===== src/rtl/core2axi_pkg.sv =====
// rtl/core2axi_pkg.sv - shared types and constants for the core-side memory arbiter
package core2axi_pkg;

    typedef enum logic {
        IDLE = 1'b0,
        HOLD = 1'b1
    } arb_state_t;

    typedef logic owner_t;

    localparam int NUM_REQ = 2;

endpackage


===== src/rtl/core_arb_owner_fifo.sv =====
// rtl/core_arb_owner_fifo.sv - in-order owner FIFO recording which requester issued each accepted transaction
module core_arb_owner_fifo
    import core2axi_pkg::*;
#(
    parameter int DEPTH = 2
) (
    input  logic                   clk_i,
    input  logic                   rst_i,
    input  logic                   push_i,
    input  owner_t                 push_data_i,
    input  logic                   pop_i,
    output owner_t                 head_o,
    output logic                   full_o,
    output logic                   empty_o,
    output logic [$clog2(DEPTH):0] count_o
);

    localparam int PW = $clog2(DEPTH);
    localparam int CW = PW + 1;

    owner_t          mem_q [DEPTH];
    owner_t          mem_d [DEPTH];
    logic [PW-1:0]   wr_ptr_q, wr_ptr_d;
    logic [PW-1:0]   rd_ptr_q, rd_ptr_d;
    logic [CW-1:0]   count_q, count_d;
    logic            push_en;
    logic            pop_en;

    assign full_o  = (count_q == CW'(DEPTH));
    assign empty_o = (count_q == '0);
    assign count_o = count_q;
    assign head_o  = mem_q[rd_ptr_q];
    assign push_en = push_i && !full_o;
    assign pop_en  = pop_i && !empty_o;

    // Pointers wrap naturally because DEPTH is a power of two.
    always_comb begin
        mem_d    = mem_q;
        wr_ptr_d = wr_ptr_q;
        rd_ptr_d = rd_ptr_q;
        count_d  = count_q;
        if (push_en) begin
            mem_d[wr_ptr_q] = push_data_i;
            wr_ptr_d        = wr_ptr_q + PW'(1);
        end
        if (pop_en) begin
            rd_ptr_d = rd_ptr_q + PW'(1);
        end
        case ({push_en, pop_en})
            2'b10:   count_d = count_q + CW'(1);
            2'b01:   count_d = count_q - CW'(1);
            default: count_d = count_q;
        endcase
    end

    always_ff @(posedge clk_i or posedge rst_i) begin
        if (rst_i) begin
            for (int i = 0; i < DEPTH; i++) begin
                mem_q[i] <= '0;
            end
            wr_ptr_q <= '0;
            rd_ptr_q <= '0;
            count_q  <= '0;
        end else begin
            mem_q    <= mem_d;
            wr_ptr_q <= wr_ptr_d;
            rd_ptr_q <= rd_ptr_d;
            count_q  <= count_d;
        end
    end

endmodule


===== src/rtl/core_mem_arbiter.sv =====
// rtl/core_mem_arbiter.sv - two-to-one req/gnt/rvalid arbiter in front of core2axi (CORE_ARB_RR_EN selects round-robin)
module core_mem_arbiter
    import core2axi_pkg::*;
#(
    parameter int ADDR_WIDTH      = 32,
    parameter int DATA_WIDTH      = 32,
    parameter int MAX_OUTSTANDING = 2
) (
    input  logic                  clk_i,
    input  logic                  rst_i,
    input  logic                  m0_req_i,
    output logic                  m0_gnt_o,
    input  logic [ADDR_WIDTH-1:0] m0_addr_i,
    input  logic                  m0_we_i,
    input  logic [3:0]            m0_be_i,
    input  logic [DATA_WIDTH-1:0] m0_wdata_i,
    output logic                  m0_rvalid_o,
    output logic [DATA_WIDTH-1:0] m0_rdata_o,
    input  logic                  m1_req_i,
    output logic                  m1_gnt_o,
    input  logic [ADDR_WIDTH-1:0] m1_addr_i,
    input  logic                  m1_we_i,
    input  logic [3:0]            m1_be_i,
    input  logic [DATA_WIDTH-1:0] m1_wdata_i,
    output logic                  m1_rvalid_o,
    output logic [DATA_WIDTH-1:0] m1_rdata_o,
    output logic                  s_req_o,
    output logic [ADDR_WIDTH-1:0] s_addr_o,
    output logic                  s_we_o,
    output logic [3:0]            s_be_o,
    output logic [DATA_WIDTH-1:0] s_wdata_o,
    input  logic                  s_gnt_i,
    input  logic                  s_rvalid_i,
    input  logic [DATA_WIDTH-1:0] s_rdata_i,
    output logic                  err_o
);

    arb_state_t                       state_q, state_d;
    owner_t                           sel_q, sel_d;
    owner_t                           sel;
    logic                             req_active;
    logic [NUM_REQ-1:0]               req_vec;
    logic                             handshake;
    logic                             err_q, err_d;
    owner_t                           fifo_head;
    logic                             fifo_full;
    logic                             fifo_empty;
    logic [$clog2(MAX_OUTSTANDING):0] fifo_count;
    logic                             resp_pop;

`ifdef CORE_ARB_RR_EN
    owner_t prio_q, prio_d;
`endif

    assign req_vec = {m1_req_i, m0_req_i};

    always_comb begin
        sel        = '0;
        req_active = 1'b0;
        if (state_q == HOLD) begin
            sel        = sel_q;
            req_active = req_vec[sel_q];
        end else begin
            req_active = |req_vec;
            case (req_vec)
                2'b01:   sel = 1'b0;
                2'b10:   sel = 1'b1;
`ifdef CORE_ARB_RR_EN
                2'b11:   sel = prio_q;
`else
                2'b11:   sel = 1'b0;
`endif
                default: sel = 1'b0;
            endcase
        end
    end

    // Full is taken from the registered count, so a same-cycle pop never unblocks a request.
    assign s_req_o   = req_active && !fifo_full;
    assign handshake = s_req_o && s_gnt_i;
    assign s_addr_o  = sel ? m1_addr_i  : m0_addr_i;
    assign s_we_o    = sel ? m1_we_i    : m0_we_i;
    assign s_be_o    = sel ? m1_be_i    : m0_be_i;
    assign s_wdata_o = sel ? m1_wdata_i : m0_wdata_i;
    assign m0_gnt_o  = handshake && (sel == 1'b0);
    assign m1_gnt_o  = handshake && (sel == 1'b1);

    assign resp_pop    = s_rvalid_i && !fifo_empty;
    assign m0_rvalid_o = resp_pop && (fifo_head == 1'b0);
    assign m1_rvalid_o = resp_pop && (fifo_head == 1'b1);
    assign m0_rdata_o  = s_rdata_i;
    assign m1_rdata_o  = s_rdata_i;
    assign err_o       = err_q;

    always_comb begin
        state_d = state_q;
        sel_d   = sel_q;
        err_d   = err_q | (s_rvalid_i && (fifo_count == '0));
        if (!fifo_full) begin
            if (state_q == IDLE) begin
                if (s_req_o && !s_gnt_i) begin
                    state_d = HOLD;
                    sel_d   = sel;
                end
            end else if (!req_active || s_gnt_i) begin
                state_d = IDLE;
            end
        end
    end

`ifdef CORE_ARB_RR_EN
    always_comb begin
        prio_d = prio_q;
        if (handshake) begin
            prio_d = ~sel;
        end
    end

    always_ff @(posedge clk_i or posedge rst_i) begin
        if (rst_i) begin
            prio_q <= 1'b0;
        end else begin
            prio_q <= prio_d;
        end
    end
`endif

    always_ff @(posedge clk_i or posedge rst_i) begin
        if (rst_i) begin
            state_q <= IDLE;
            sel_q   <= 1'b0;
            err_q   <= 1'b0;
        end else begin
            state_q <= state_d;
            sel_q   <= sel_d;
            err_q   <= err_d;
        end
    end

    core_arb_owner_fifo #(
        .DEPTH(MAX_OUTSTANDING)
    ) u_owner_fifo (
        .clk_i      (clk_i),
        .rst_i      (rst_i),
        .push_i     (handshake),
        .push_data_i(sel),
        .pop_i      (resp_pop),
        .head_o     (fifo_head),
        .full_o     (fifo_full),
        .empty_o    (fifo_empty),
        .count_o    (fifo_count)
    );

endmodule


===== config.mk =====
export PLATFORM = asap7
export DESIGN_NAME = core_mem_arbiter
export DESIGN_NICKNAME = d
export VERILOG_FILES = /design/src/rtl/core2axi_pkg.sv /design/src/rtl/core_arb_owner_fifo.sv /design/src/rtl/core_mem_arbiter.sv
export SDC_FILE = /design/constraint.sdc
export NUM_CORES = 1
export LEC_CHECK = 0
export BUFFER_PORTS_ARGS = -buffer_cell BUFx3_ASAP7_75t_R
export CAP_MARGIN = 25
export CORE_UTILIZATION = 35
export CORNER = BC
export DETAILED_ROUTE_END_ITERATION = 16
export PLACE_DENSITY = 0.84
export SYNTH_ARGS = -nofsm -noshare
export SYNTH_HDL_FRONTEND = slang
export SYNTH_HIERARCHICAL = 1
export SYNTH_MINIMUM_KEEP_SIZE = 0
export SYNTH_SLANG_ARGS = --single-unit

===== constraint.sdc =====
# times in ps, capacitances in fF
create_clock -name clk_i -period 250 [get_ports clk_i]
set_input_delay 12.5 -clock clk_i [delete_from_list [all_inputs] [get_ports clk_i]]
set_output_delay 12.5 -clock clk_i [all_outputs]
set_load 1 [all_outputs]

[Yosys cells after proc, flatten, opt, wreduce, memory -nomap -nowiden]
Index checks and enable logic that the tools add are counted.
Storage, ports and cells
  register bits: 9
  bits of input ports: 176
  output and inout bits: 139
  logic and storage cells: 67
Operators by class
  $add $sub $neg: 4
  magnitude comparators: 4
  eq/ne operators: 4
  multiplexer cells: 19
  bitwise logic cells: 7
  reductions and logical operators: 21
Operators with widths (number)
  2-to-1 mux 32 bit: 2
  2-to-1 mux 1 bit: 13
  logical AND 1 bit: 12
  == test 2 bit (second input constant): 3
  >= comparator 2 bit (second input constant): 2
  zero test 1 bit: 4
  2-to-1 mux 4 bit: 1
  inverter 1 bit: 4
  inverter 1 -> 2 bit: 2
  case mux 2 bit (2 select lines): 1
  AND reduction 3 bit: 1
  adder 1 bit (second input constant): 2
  adder 2 x 1 -> 2 bit (second input constant): 1
  bitwise mux 2 bit: 1
  == test 2 x 1 -> 1 bit (second input constant): 1
  zero test 2 bit: 1
  < comparator 1 x 2 -> 1 bit (second input constant): 1
  < comparator 2 x 1 -> 1 bit (second input constant): 1
  nonzero test 2 bit: 1
  OR reduction 2 bit: 1
  subtractor 2 x 1 -> 2 bit (second input constant): 1
  demux 1 bit (select 1 bit): 1
  logical OR 1 bit: 1
  bitwise OR 1 bit: 1

[Logic depth before layout (Yosys ltp)]
Gate-level depths: netlist of the first run.
  depth in word-level cells: 8
  depth in mapped cells: 10
  gate-level depth less buffers: 10

[By module]
Netlist of the first run, hierarchy kept.
By module, submodules not included
  core_mem_arbiter: instances 1, cells each 263, area an instance 26.186 um^2, seq. area each 1.137 um^2
  core_arb_owner_fifo: instances 1, cells each 38, area an instance 5.088 um^2, seq. area each 2.274 um^2

[Worst setup path after synthesis of the first run]
Ideal clock, no wire load.
  path type: register to register
  start: register u_owner_fifo.count_q[0] (netlist: u_owner_fifo/count_o[0])
  end: register u_owner_fifo.count_q[1] (netlist: u_owner_fifo/count_o[1])
  arrival: 197.8 ps
  required time: 235.1 ps
  setup slack: 37.3 ps
  stages on the path, launching flop included: 10
  path buffers: 0
  cells stage by stage: DFFASRHQNx1 -> NAND2x1 -> INVx1 -> INVx1 -> AND2x2 -> OA211x2 -> AND2x2 -> NAND2x1 -> NAND2x1 -> AO32x1
On the way
  cells in the longest elaborated chain, start to end: 7
RTL lines
  start: declaration: RTL line core_arb_owner_fifo.sv:25  | logic [CW-1:0] count_q, count_d;
  start signal: assignment: RTL line core_arb_owner_fifo.sv:68  | count_q <= count_d;
  == test 2 bit (*): RTL line core_arb_owner_fifo.sv:29  | assign full_o = (count_q == CW'(DEPTH));
  net fifo_full: RTL line core_mem_arbiter.sv:46  | logic fifo_full;
  zero test 1 bit (*): RTL line core_mem_arbiter.sv:79  | assign s_req_o = req_active && !fifo_full;
  logical AND 1 bit (*): RTL line core_mem_arbiter.sv:79
  logical AND 1 bit (*): RTL line core_mem_arbiter.sv:80  | assign handshake = s_req_o && s_gnt_i;
  net handshake: RTL line core_mem_arbiter.sv:43  | logic handshake;
  logical AND 1 bit (*): RTL line core_arb_owner_fifo.sv:33  | assign push_en = push_i && !full_o;
  == test 2 x 1 -> 1 bit / == test 2 bit (equally long branches): RTL line core_arb_owner_fifo.sv:49  | case ({push_en, pop_en})
  case mux 2 bit (2 select lines) / nonzero test 2 bit (equally long branches)
The timed path passes the listed nets; every way through them passes the cells marked *.
A chain may end at the register's enable or synchronous reset.

[Worst setup path after layout of the first run]
  start: register state_q
  end: output port s_addr_o[1]
On the way
  cells in the longest elaborated chain, start to end: 2
RTL lines
  start: declaration: RTL line core_mem_arbiter.sv:38  | arb_state_t state_q, state_d;
  start signal: assignment: RTL line core_mem_arbiter.sv:134  | state_q <= state_d;
  2-to-1 mux 1 bit: RTL line core_mem_arbiter.sv:60  | if (state_q == HOLD) begin
  2-to-1 mux 32 bit: RTL line core_mem_arbiter.sv:81  | assign s_addr_o = sel ? m1_addr_i : m0_addr_i;
  end: declaration: RTL line core_mem_arbiter.sv:28  | output logic [ADDR_WIDTH-1:0] s_addr_o,
No other way between the ends.

==> run metrics, run 1 <==
outcome=finished, final reports clean; die width=between 10 and 15 um; synthesized flop and latch total=9; kind of critical path=reg -> out; Routed WL=~1100 um; Post-CTS Setup Inserts=0; wire per inst=about 2.1 um; I/O pin count=between 300 and 400; Compound-Gate Fraction of Synth Area=0.3557; vias in the first global route=about 3,200; DR WL M4=between 100 and 150 um; Synth Instances=301; Slew Limit Fails=0; prevailing post-synth register cell=DFFASRHQNx1; post-CTS resize count=0; drt drc=0; Total Routing Usage GR=0.09674; CTS Buf Count=3; WP data required=~240 ps; Via density=~6.4; share of layout cells above drive strength 1=0.7339; first drt pass iteration count=2; Detailed Route Iter0 Violations=52; Core Util, Final=0.5438; Comb pwr share=0.826; period utilization=0.9489; Simple-Gate Fraction of Synth Area=0.2774; CP max FO=70; Slew @ Worst Pin=approximately 80 ps; worst skew pair latency=approximately 29 ps; data arrival time of the critical path=225 ps; largest net degree at the start of global routing=71; Net Sw Frac=0.3762; Placer Congestion=roughly 0.56; CTS tree=built; Final Hold Fails=0; CTS H-Tree Depth=1; RSZ-0062 raised after global routing=false; Syn Area/Cell=just over 0.1 sq um; clock skew=1.375 ps; Final setup violation count=0; DP HPWL=~930 um; Peak VDD IR=0.003764 V; Post-Syn Area=approximately 31 sq um; sequential fraction of design power=0.131; IO buf count=between 200 and 250; Chip Height=roughly 11 um; Worst-path clk slew=approximately 13 ps; global-route wire length before repair=~1700 um; M2 WL=around 350 um; main combinational cell family by area after synthesis=compound AO/OA/AOI/OAI gates; Post-synth ARST share=1.000; # clock sinks=9; slew margin rel.=0.7544; switching power=0.3514 mW; post-synthesis xor/xnor area fraction=0.01072; class of the worst hold path=in -> async; Final #Nets=~630; P_leak=approximately 30 nW; Achievable Freq=roughly 4.2 GHz; worst-case clock buffer depth=2; Die Footprint=between 100 and 150 sq um; cell row count=34; final worst path period need=237.2 ps; M3 routed WL=around 460 um; GRT overflow=0; Max Cap Viol=0; Detail Route Antenna Nets=0; P&R area growth vs syn=49.98%; Critical Path End Type=primary output; starting density of the core=0.3626; Seq/Total Area, Yosys=0.1091; Vias=3,342; Synth cell types=30; ant diodes=0; core area=~86 sq um; startpoint types=register; Synth warnings=33; Root Buffer Master=BUFx2; P per Cell Area=between 15,000 and 20,000 nW/um^2; adder-cell area share of the yosys netlist=0; Clk network pwr share=0.043; Pint=0.5827 mW; setup_tns=0 ps
synthesized netlist by cell type, types with 2 or more instances:
library cell / instances / area (sq um)
BUFx2: 76 / 5.540
AND2x2: 74 / 6.474
AO22x1: 59 / 7.742
INVx1: 15 / 0.6561
AO22x2: 10 / 1.458
DFFASRHQNx1: 9 / 3.412
BUFx3: 7 / 0.6124
NAND2x1: 5 / 0.4374
AND3x1: 4 / 0.3499
AO21x1: 4 / 0.3499
BUFx6f: 4 / 0.5832
NOR2x1: 4 / 0.3499
OA21x2: 4 / 0.4082
OR3x1: 4 / 0.3499
OR2x2: 3 / 0.2624
AO32x1: 2 / 0.2333
OA211x2: 2 / 0.2333
OAI21x1: 2 / 0.2333
TIEHIx1: 2 / 0.08748
sequential cells by signal, summed over array words and instances, names as in the netlist:
register               count
u_owner_fifo/mem_q         2
state_q                    1
u_owner_fifo/count_o       2
err_o                      1
sel_q                      1
u_owner_fifo/rd_ptr_q      1
u_owner_fifo/wr_ptr_q      1
power groups by stage:
stage	clock, mW	sequential (mW)	combinational, mW
2_1_floorplan	0	0.114	0.511
3_3_place_gp	0	0.122	0.763
3_5_place_dp	0	0.124	0.770
4_1_cts	0.0410	0.122	0.774
5_1_grt	0.0436	0.124	0.803
6_report	0.0405	0.122	0.771
layer usage:
layer | GRT usage | share of wire
M7 | 0 | 0
M6 | 0.01718 | 0.016
M5 | 0.06063 | 0.13
M3 | 0.1745 | 0.42
M2 | 0.1892 | 0.32
M4 | 0.04448 | 0.12
critical path, stage by stage, from the launching register on:
cell         delay [ps]
DFFASRHQNx1          68
OR2x2                26
BUFx6f               23
AND2x2               27
AO22x1               20
BUFx3                14
per-stage QoR:
step	hold WS (ps)	instances	power [mW]	worst slack (ps)	cell area [sq um]
global placement	17.69	512	0.8855	31.51	46.39
global route	0.2507	519	0.9714	8.050	46.90
finish	0.7915	519	0.9341	12.79	46.90
detailed placement	19.44	512	0.8940	27.99	46.39
floorplan	3.219	308	0.6257	37.27	31.58
CTS	0.4589	519	0.9370	19.33	46.90
layout make-up:
| type | instances | area [sq um] |
|---|---|---|
| clock buffers | 4 | 0.2916 |
| fillers | 467 | 39.35 |
| inverters | 18 | 0.9040 |
| multi-input cells | 185 | 20.14 |
| flip-flops and latches | 9 | 3.412 |
| well taps | 68 | 1.983 |
| tie cells | 9 | 0.3937 |
| repair buffers | 226 | 19.79 |
final timing paths:
kind | startpoint | endpoint | slack (ps) | cells past startpoint
max reg2reg | u_owner_fifo/count_o[0] | u_owner_fifo/count_o[1] | 21 | 9
max in group asynchronous | rst_i | sel_q | 232 | 4
min reg2reg | u_owner_fifo/rd_ptr_q | u_owner_fifo/rd_ptr_q | 46 | 1
max | state_q | s_addr_o[1] | 13 | 5
min | rst_i | u_owner_fifo/rd_ptr_q | 0.8 | 3
min in group clk_i | s_gnt_i | state_q | 8 | 3
cells in the final DEF (no fill, tap or decap), types with 5 or more instances in the layout:
master,instances
DFFASRHQNx1,9
TIEHIx1,9
INVx1,15
AND2x2,74
BUFx2,7
AO22x2,10
BUFx3,222
NAND2x1,5
AO22x1,59
cell families (layout without fill, tap and decap cells):
kind of cell / count (synthesis) / in the layout
AO/OA/AOI/OAI: 85 / 85
buffers and inverters: 105 / 248
flip-flops: 9 / 9
XOR/XNOR: 2 / 2
AND/OR/NAND/NOR: 98 / 98
other: 2 / 9
timing repair:
action                     in CTS  in global routing
hold endpoints to repair       10                  0
setup endpoints to repair       0                  0
hold buffers                    3                  0
Power figures use the tool's default switching activity.
==> run 2, diff against run 1 <==
--- a/config.mk
+++ b/config.mk
@@ -7,12 +7,11 @@
 export LEC_CHECK = 0
 export BUFFER_PORTS_ARGS = -buffer_cell BUFx3_ASAP7_75t_R
 export CAP_MARGIN = 25
-export CORE_UTILIZATION = 35
+export CORE_MARGIN = 1.5
+export CORE_UTILIZATION = 32
 export CORNER = BC
 export DETAILED_ROUTE_END_ITERATION = 16
 export PLACE_DENSITY = 0.84
 export SYNTH_ARGS = -nofsm -noshare
 export SYNTH_HDL_FRONTEND = slang
-export SYNTH_HIERARCHICAL = 1
-export SYNTH_MINIMUM_KEEP_SIZE = 0
 export SYNTH_SLANG_ARGS = --single-unit
==> constraint.sdc (replaced) <==
# times in ps, capacitances in fF
create_clock -name clk_i -period 250 [get_ports clk_i]
set_input_delay 12.5 -clock clk_i [delete_from_list [all_inputs] [get_ports clk_i]]
set_output_delay 12.5 -clock clk_i [all_outputs]
set_load 10 [all_outputs]
==> run 2 against run 1 <==
Core utilization increased by 0.26 points. Largest cell class is now non-clock buffers. Critical path depth increased by 1. Routed wire length grew 3.4%. Count of clock-buffer cells in the layout stayed put. Clock power hardly changed. Fmax down 1.0%. Register-to-register slack improved by 45 ps. Die area grew 9.3%.
==> run metrics, run 2 <==
slew margin rel.=0.7571 (+0.002712); Vias=3,028 (-9.4%); Clk network pwr share=0.029 (-0.014); Post-synth ARST share=1.000 (unchanged); CTS H-Tree Depth=1 (unchanged); ant diodes=0 (unchanged); final worst path period need=239.6 ps (+2.417 ps); Slowest cell on crit path=DFFASRHQNx1; Syn Area/Cell=0.09373 sq um (-9.8%); most common cell after layout, fill and taps aside=BUFx3; Peak VDD IR=0.007841 V (+110%); M2 WL=345 um (-1.4%); Net Sw Frac=0.5790 (+0.2028); Critical Path End Type=primary output; CTS tree=built; Worst R2R Start=state_q; Synth top cells by count=AND2x2 (72), AO21x1 (71), BUFx2 (71); P_leak=28.57 nW (-4.8%); Synth top area share=0.2443 (-0.003209); Placer Congestion=0.5378 (-4.0%); CP peak stage delay=54 ps (-13 ps); Area after DPL=41.63 sq um (-10%); P per Cell Area=33,830 nW/um^2 (+70%); data arrival time of the critical path=227 ps (+2 ps); # clock sinks=9 (unchanged); outcome=finished, final reports clean; Worst-path clk slew=14 ps (about the same); clock skew=1.924 ps (+0.5495 ps); Detailed Route Iter0 Violations=87 (+67%); IO buf count=218 (unchanged); worst skew pair latency=28 ps (about the same); Synth cell types=21 (-30%); Final setup violation count=0 (unchanged); Detail Route Antenna Nets=0 (unchanged); CTS Buf Count=3 (unchanged); Final #Nets=610 (-2.9%); Pint=0.5992 mW (+2.8%); first drt pass iteration count=2 (unchanged); Total Routing Usage GR=0.09164 (-0.005094); Root Buffer Master=BUFx2; Synth Instances=275 (-8.6%); cell area after layout=42.06 sq um (-10%); prevailing post-synth register cell=DFFASRHQNx1; cell row count=32 (-5.9%); count leader, synth=AND2x2; vias in the first global route=2,982 (-8.2%); Via density=6.093 (-5.4%); worst-case clock buffer depth=2 (unchanged); class of the worst hold path=in -> reg; period utilization=0.9585 (+0.009667); most frequent cells in the layout=BUFx3 (222), AND2x2 (72), AO21x1 (71); synth top area cells=AND2x2 (24%), AO21x1 (24%), BUFx2 (20%), DFFASRHQNx1 (13%), XNOR2x2 (2.5%); die width=11.98 um (+4.6%); RSZ-0062 raised after global routing=false; largest net degree at the start of global routing=41 (-42%); sequential fraction of design power=0.084 (-0.047); Critical R2R Capture=u_owner_fifo.count_o[1]; Max Cap Viol=0 (unchanged); Slew @ Worst Pin=77.74 ps (-0.8676 ps); Die Footprint=143.4 sq um (+9.3%); Routed WL=1141 um (+3.4%); WP data required=238 ps (about the same); Final Hold Fails=0 (unchanged); P&R area growth vs syn=63.18%; Synth warnings=1 (-97%); kind of critical path=reg -> out; Post-Syn Area=25.78 sq um (-18%); setup_tns=0 ps (unchanged); synthesized flop and latch total=9 (unchanged); Hold Path Origin=s_gnt_i; Achievable Freq=4.173 GHz (-1.0%); CP max FO=40 (-43%); share of layout cells above drive strength 1=0.7252 (-0.008751); GRT overflow=0 (unchanged); Comb pwr share=0.888 (+0.062); final hold slack=2.262 ps (+1.470 ps); M3 routed WL=425 um (-8.0%); startpoint types=register; Synth area leader=AND2x2; core area=76.98 sq um (-11%); wire per inst=2.296 um (+7.9%); drt drc=0 (unchanged); Hold Path Depth=3; Seq/Total Area, Yosys=0.1324 (+0.02326); DP HPWL=1011 um (+8.7%); global-route wire length before repair=1710 um (+1.4%); Hold Path Sink=state_q; DR WL M4=151 um (+14%); cells on worst reg2reg path=5 (-4); Chip Height=11.98 um (+4.6%); switching power=0.8239 mW (+130%); FILL cells=435 (-6.9%); Slew Limit Fails=0 (unchanged); I/O pin count=315 (unchanged); highest metal used=M6; starting density of the core=0.3348 (-0.02773); r2r setup slk=66 ps (+45 ps); CP cell instances=OA21x2 > AO21x1 > BUFx3 > AND2x2 > AO21x1 > BUFx3
run 2: changes by cell type after synthesis, sizes merged, moves of 3 or more:
cell | previous run | this run
INV | 18 | 12
AO21 | 4 | 71
BUF | 87 | 78
OAI21 | 2 | 5
AO22 | 69 | 0
XNOR2 | 1 | 4
AND2 | 75 | 72
run 2: power by group through the flow:
stage               Clock (mW)  Combinational, mW  Sequential (mW)
floorplan                    0               1.05            0.117
global placement             0               1.26            0.119
detailed placement           0               1.27            0.121
CTS                     0.0403               1.27            0.119
global route            0.0426               1.30            0.122
finish                  0.0407               1.26            0.119
run 2: area by class of cell:
type / count / area [sq um] / area share
Clock buffer: 4 / 0.2916 / 0.006932
Timing Repair Buffer: 224 / 19.57 / 0.4652
Sequential cell: 9 / 3.412 / 0.08111
Multi-Input combinational cell: 175 / 16.01 / 0.3806
Inverter: 12 / 0.5249 / 0.01248
Tap cell: 64 / 1.866 / 0.04437
Tie cell: 9 / 0.3937 / 0.009359
run 2: logic make-up after synthesis:
| group | after synthesis | synth area share |
|---|---|---|
| simple gates | 87 | 0.2986 |
| other cells | 1 | 0.001697 |
| xor+xnor | 4 | 0.02489 |
| flops | 9 | 0.1324 |
| compound gates | 84 | 0.2975 |
| buf+inv | 90 | 0.2449 |
run 2: worst max-delay path: cells and delay by family, from the launching register on:
| family | cells | cell delay, ps |
|---|---|---|
| buffers and inverters | 2 | 53 |
| AO/OA/AOI/OAI | 3 | 56 |
| flip-flops | 1 | 54 |
| AND/OR/NAND/NOR | 1 | 25 |
run 2: per-stage QoR:
stage          std cells  power, mW  setup slack (ps)  utilization
2_1_floorplan        283      1.165             65.11            -
3_3_place_gp         491      1.382             47.78       0.5407
3_5_place_dp         491      1.390             44.57       0.5407
4_1_cts              497      1.432             12.37       0.5464
5_1_grt              497      1.465             3.346       0.5464
6_report             497      1.423             10.37       0.5464
run 2: what timing repair did:
action,4_1_cts,5_1_grt
hold buffers,2,0
hold endpoints to repair,10,0
setup buffers,0,0
resized for setup,0,0
run 2: worst max-delay path by stage:
stage / startpoint / end / slack, ps
final: state_q / s_addr_o[22] / 10
after global routing: state_q / s_wdata_o[22] / 3
after CTS: state_q / s_wdata_o[13] / 12
after detailed placement: state_q / s_addr_o[14] / 45
after global placement: state_q / s_wdata_o[27] / 48
after floorplan: state_q / s_wdata_o[10] / 65
run 2: metal layers:
| metal | up-vias | GRT usage |
|---|---|---|
| M1 | 1139 | - |
| M2 | 1379 | 0.1651 |
| M3 | 262 | 0.1525 |
| M4 | 193 | 0.04864 |
| M5 | 55 | 0.08103 |
| M6 | 0 | 0.01847 |
| M7 | - | 0 |
==> run 3, diff against run 2 <==
--- a/config.mk
+++ b/config.mk
@@ -8,10 +8,12 @@
 export BUFFER_PORTS_ARGS = -buffer_cell BUFx3_ASAP7_75t_R
 export CAP_MARGIN = 25
 export CORE_MARGIN = 1.5
-export CORE_UTILIZATION = 32
+export CORE_UTILIZATION = 35
 export CORNER = BC
 export DETAILED_ROUTE_END_ITERATION = 16
 export PLACE_DENSITY = 0.84
 export SYNTH_ARGS = -nofsm -noshare
 export SYNTH_HDL_FRONTEND = slang
+export SYNTH_HIERARCHICAL = 1
+export SYNTH_MINIMUM_KEEP_SIZE = 0
 export SYNTH_SLANG_ARGS = --single-unit
==> run 3 against run 2 <==
Via count increased by 11%. Fmax decreased by 0.40%. Design area increased by 12%. Sequential cell count unchanged. Clock skew decreased by 0.44 ps. Combinational power about the same. Final cell count increased by 5.2%. Critical path depth decreased by 1. Sequential share of layout area decreased by 0.90 points.
==> run metrics, run 3 (synthesis results as in run 1) <==
outcome=finished, final reports clean; Final setup violation count=0 (unchanged); Hold Path Depth=3 (unchanged); slew margin rel.=0.7419 (-0.01515); IO buf count=218 (unchanged); sequential fraction of design power=0.080 (-0.004); Worst-path clk slew=14 ps (about the same); Slew @ Worst Pin=82.59 ps (+4.849 ps); Worst R2R Start=u_owner_fifo/count_o[1]; Via density=6.455 (+6.0%); starting density of the core=0.3626 (+0.02773); Comb pwr share=0.891 (+0.003); placed insts=515 (+4.9%); share of layout cells above drive strength 1=0.7363 (+0.01109); drt drc=0 (unchanged); vias in the first global route=3,302 (+11%); DP HPWL=1065 um (+5.3%); Hold Path Sink=state_q; cell row count=34 (+6.3%); global-route wire length before repair=1785 um (+4.4%); P_leak=30.36 nW (+6.3%); GRT overflow=0 (unchanged); kind of critical path=reg -> out; first drt pass iteration count=2 (unchanged); Max Cap Viol=0 (unchanged); Setup crit start=state_q; DR WL M4=186 um (+23%); M2 WL=376 um (+9.0%); Critical Path End Type=primary output; P per Cell Area=30,140 nW/um^2 (-11%); wire per inst=2.384 um (+3.9%); I/O pin count=315 (unchanged); Detailed Route Iter0 Violations=65 (-25%); die width=12.45 um (+4.0%); M3 routed WL=492 um (+16%); period utilization=0.9623 (+0.003819); Vias=3,376 (+11%); Placer Congestion=0.5308 (-1.3%); Final Hold Fails=0 (unchanged); Chip Height=12.45 um (+4.0%); Pint=0.6054 mW (+1.0%); Hold Path Origin=s_gnt_i; startpoint types=register; RSZ-0062 raised after global routing=false; Routed WL=1247 um (+9.3%); class of the worst hold path=in -> reg; setup_tns=0 ps (unchanged); worst skew pair latency=29 ps (about the same); WP data required=238 ps (about the same); P&R area growth vs syn=51.24%; Net Sw Frac=0.5752 (-0.003738); switching power=0.8199 mW (-0.49%); final worst path period need=240.6 ps (+0.9548 ps); cells on worst reg2reg path=10 (+5); r2r setup slk=26 ps (-40 ps); core area=86.26 sq um (+12%); # clock sinks=9 (unchanged); fin cells=523 (+5.2%); Clk network pwr share=0.029 (about the same); Final #Nets=632 (+3.6%); clock skew=1.483 ps (-0.4414 ps); CP max FO=43 (+7.5%); Root Buffer Master=BUFx2; worst-case clock buffer depth=2 (unchanged); Slew Limit Fails=0 (unchanged); CTS Buf Count=3 (unchanged); Achievable Freq=4.157 GHz (-0.40%); most common cell after layout, fill and taps aside=BUFx3; ant diodes=0 (unchanged); CTS tree=built; data arrival time of the critical path=228 ps (about the same); Peak VDD IR=0.008292 V (+5.7%); Die Footprint=155.1 sq um (+8.1%); Detail Route Antenna Nets=0 (unchanged); Critical R2R Capture=u_owner_fifo/count_o[0]; largest net degree at the start of global routing=44 (+7.3%); most frequent cells in the layout=BUFx3 (224), AND2x2 (74), AO22x1 (59); CTS H-Tree Depth=1 (unchanged); Total Routing Usage GR=0.09075 (-0.0008953); Post-CTS Setup Inserts=0 (unchanged)
-- run 3: worst max-delay path by stage --
stage                                   end  depth (start not counted)  slack, ps
floorplan           u_owner_fifo/count_o[1]                          9         37
global placement    u_owner_fifo/count_o[0]                         10         34
detailed placement  u_owner_fifo/count_o[0]                         10         30
CTS                           s_wdata_o[16]                          5         13
global route                  s_wdata_o[17]                          5          5
finish                        s_wdata_o[17]                          5          9
-- run 3: power by group through the flow --
stage,combinational [mW],sequential (mW),clock [mW]
after floorplan,1.05,0.114,0
after global placement,1.27,0.115,0
after detailed placement,1.27,0.116,0
after CTS,1.28,0.114,0.0411
after global routing,1.31,0.117,0.0434
final,1.27,0.115,0.0409
-- run 3: per-stage QoR --
step | cell area [sq um] | utilization | hold WS (ps) | setup slack (ps) | total power, mW
finish | 47.30 | 0.5483 | 7.101 | 9.416 | 1.425
global route | 47.30 | 0.5483 | 6.456 | 4.909 | 1.466
CTS | 47.30 | 0.5483 | 5.961 | 13.24 | 1.432
detailed placement | 46.71 | 0.5416 | 19.17 | 29.74 | 1.389
global placement | 46.71 | 0.5416 | 18.48 | 33.88 | 1.381
floorplan | 31.58 | - | 3.219 | 37.27 | 1.165
-- run 3: repair_timing --
action | CTS | global route
resized for setup | 0 | 0
hold buffers | 4 | 0
hold endpoints to repair | 10 | 0
-- run 3: layout make-up --
type	instances	area, sq um
clock buffer	4	0.2916
fill	452	38.96
inverter	18	0.9040
multi-input combinational	185	20.14
sequential	9	3.412
tap	68	1.983
tie	9	0.3937
timing repair buffer	230	20.18
-- run 3: critical path, cell delays in order, from the launching register on --
cell and delay [ps]:
DFFASRHQNx1 61, OR2x2 24, BUFx3 29, AND2x2 28
AO22x1 19, BUFx3 20
-- run 3: metal layers --
| layer | global-route usage | share of wire |
|---|---|---|
| M7 | 0 | 0 |
| M3 | 0.1617 | 0.39 |
| M6 | 0.01067 | 0.010 |
| M5 | 0.06442 | 0.14 |
| M2 | 0.1691 | 0.30 |
| M4 | 0.04898 | 0.15 |
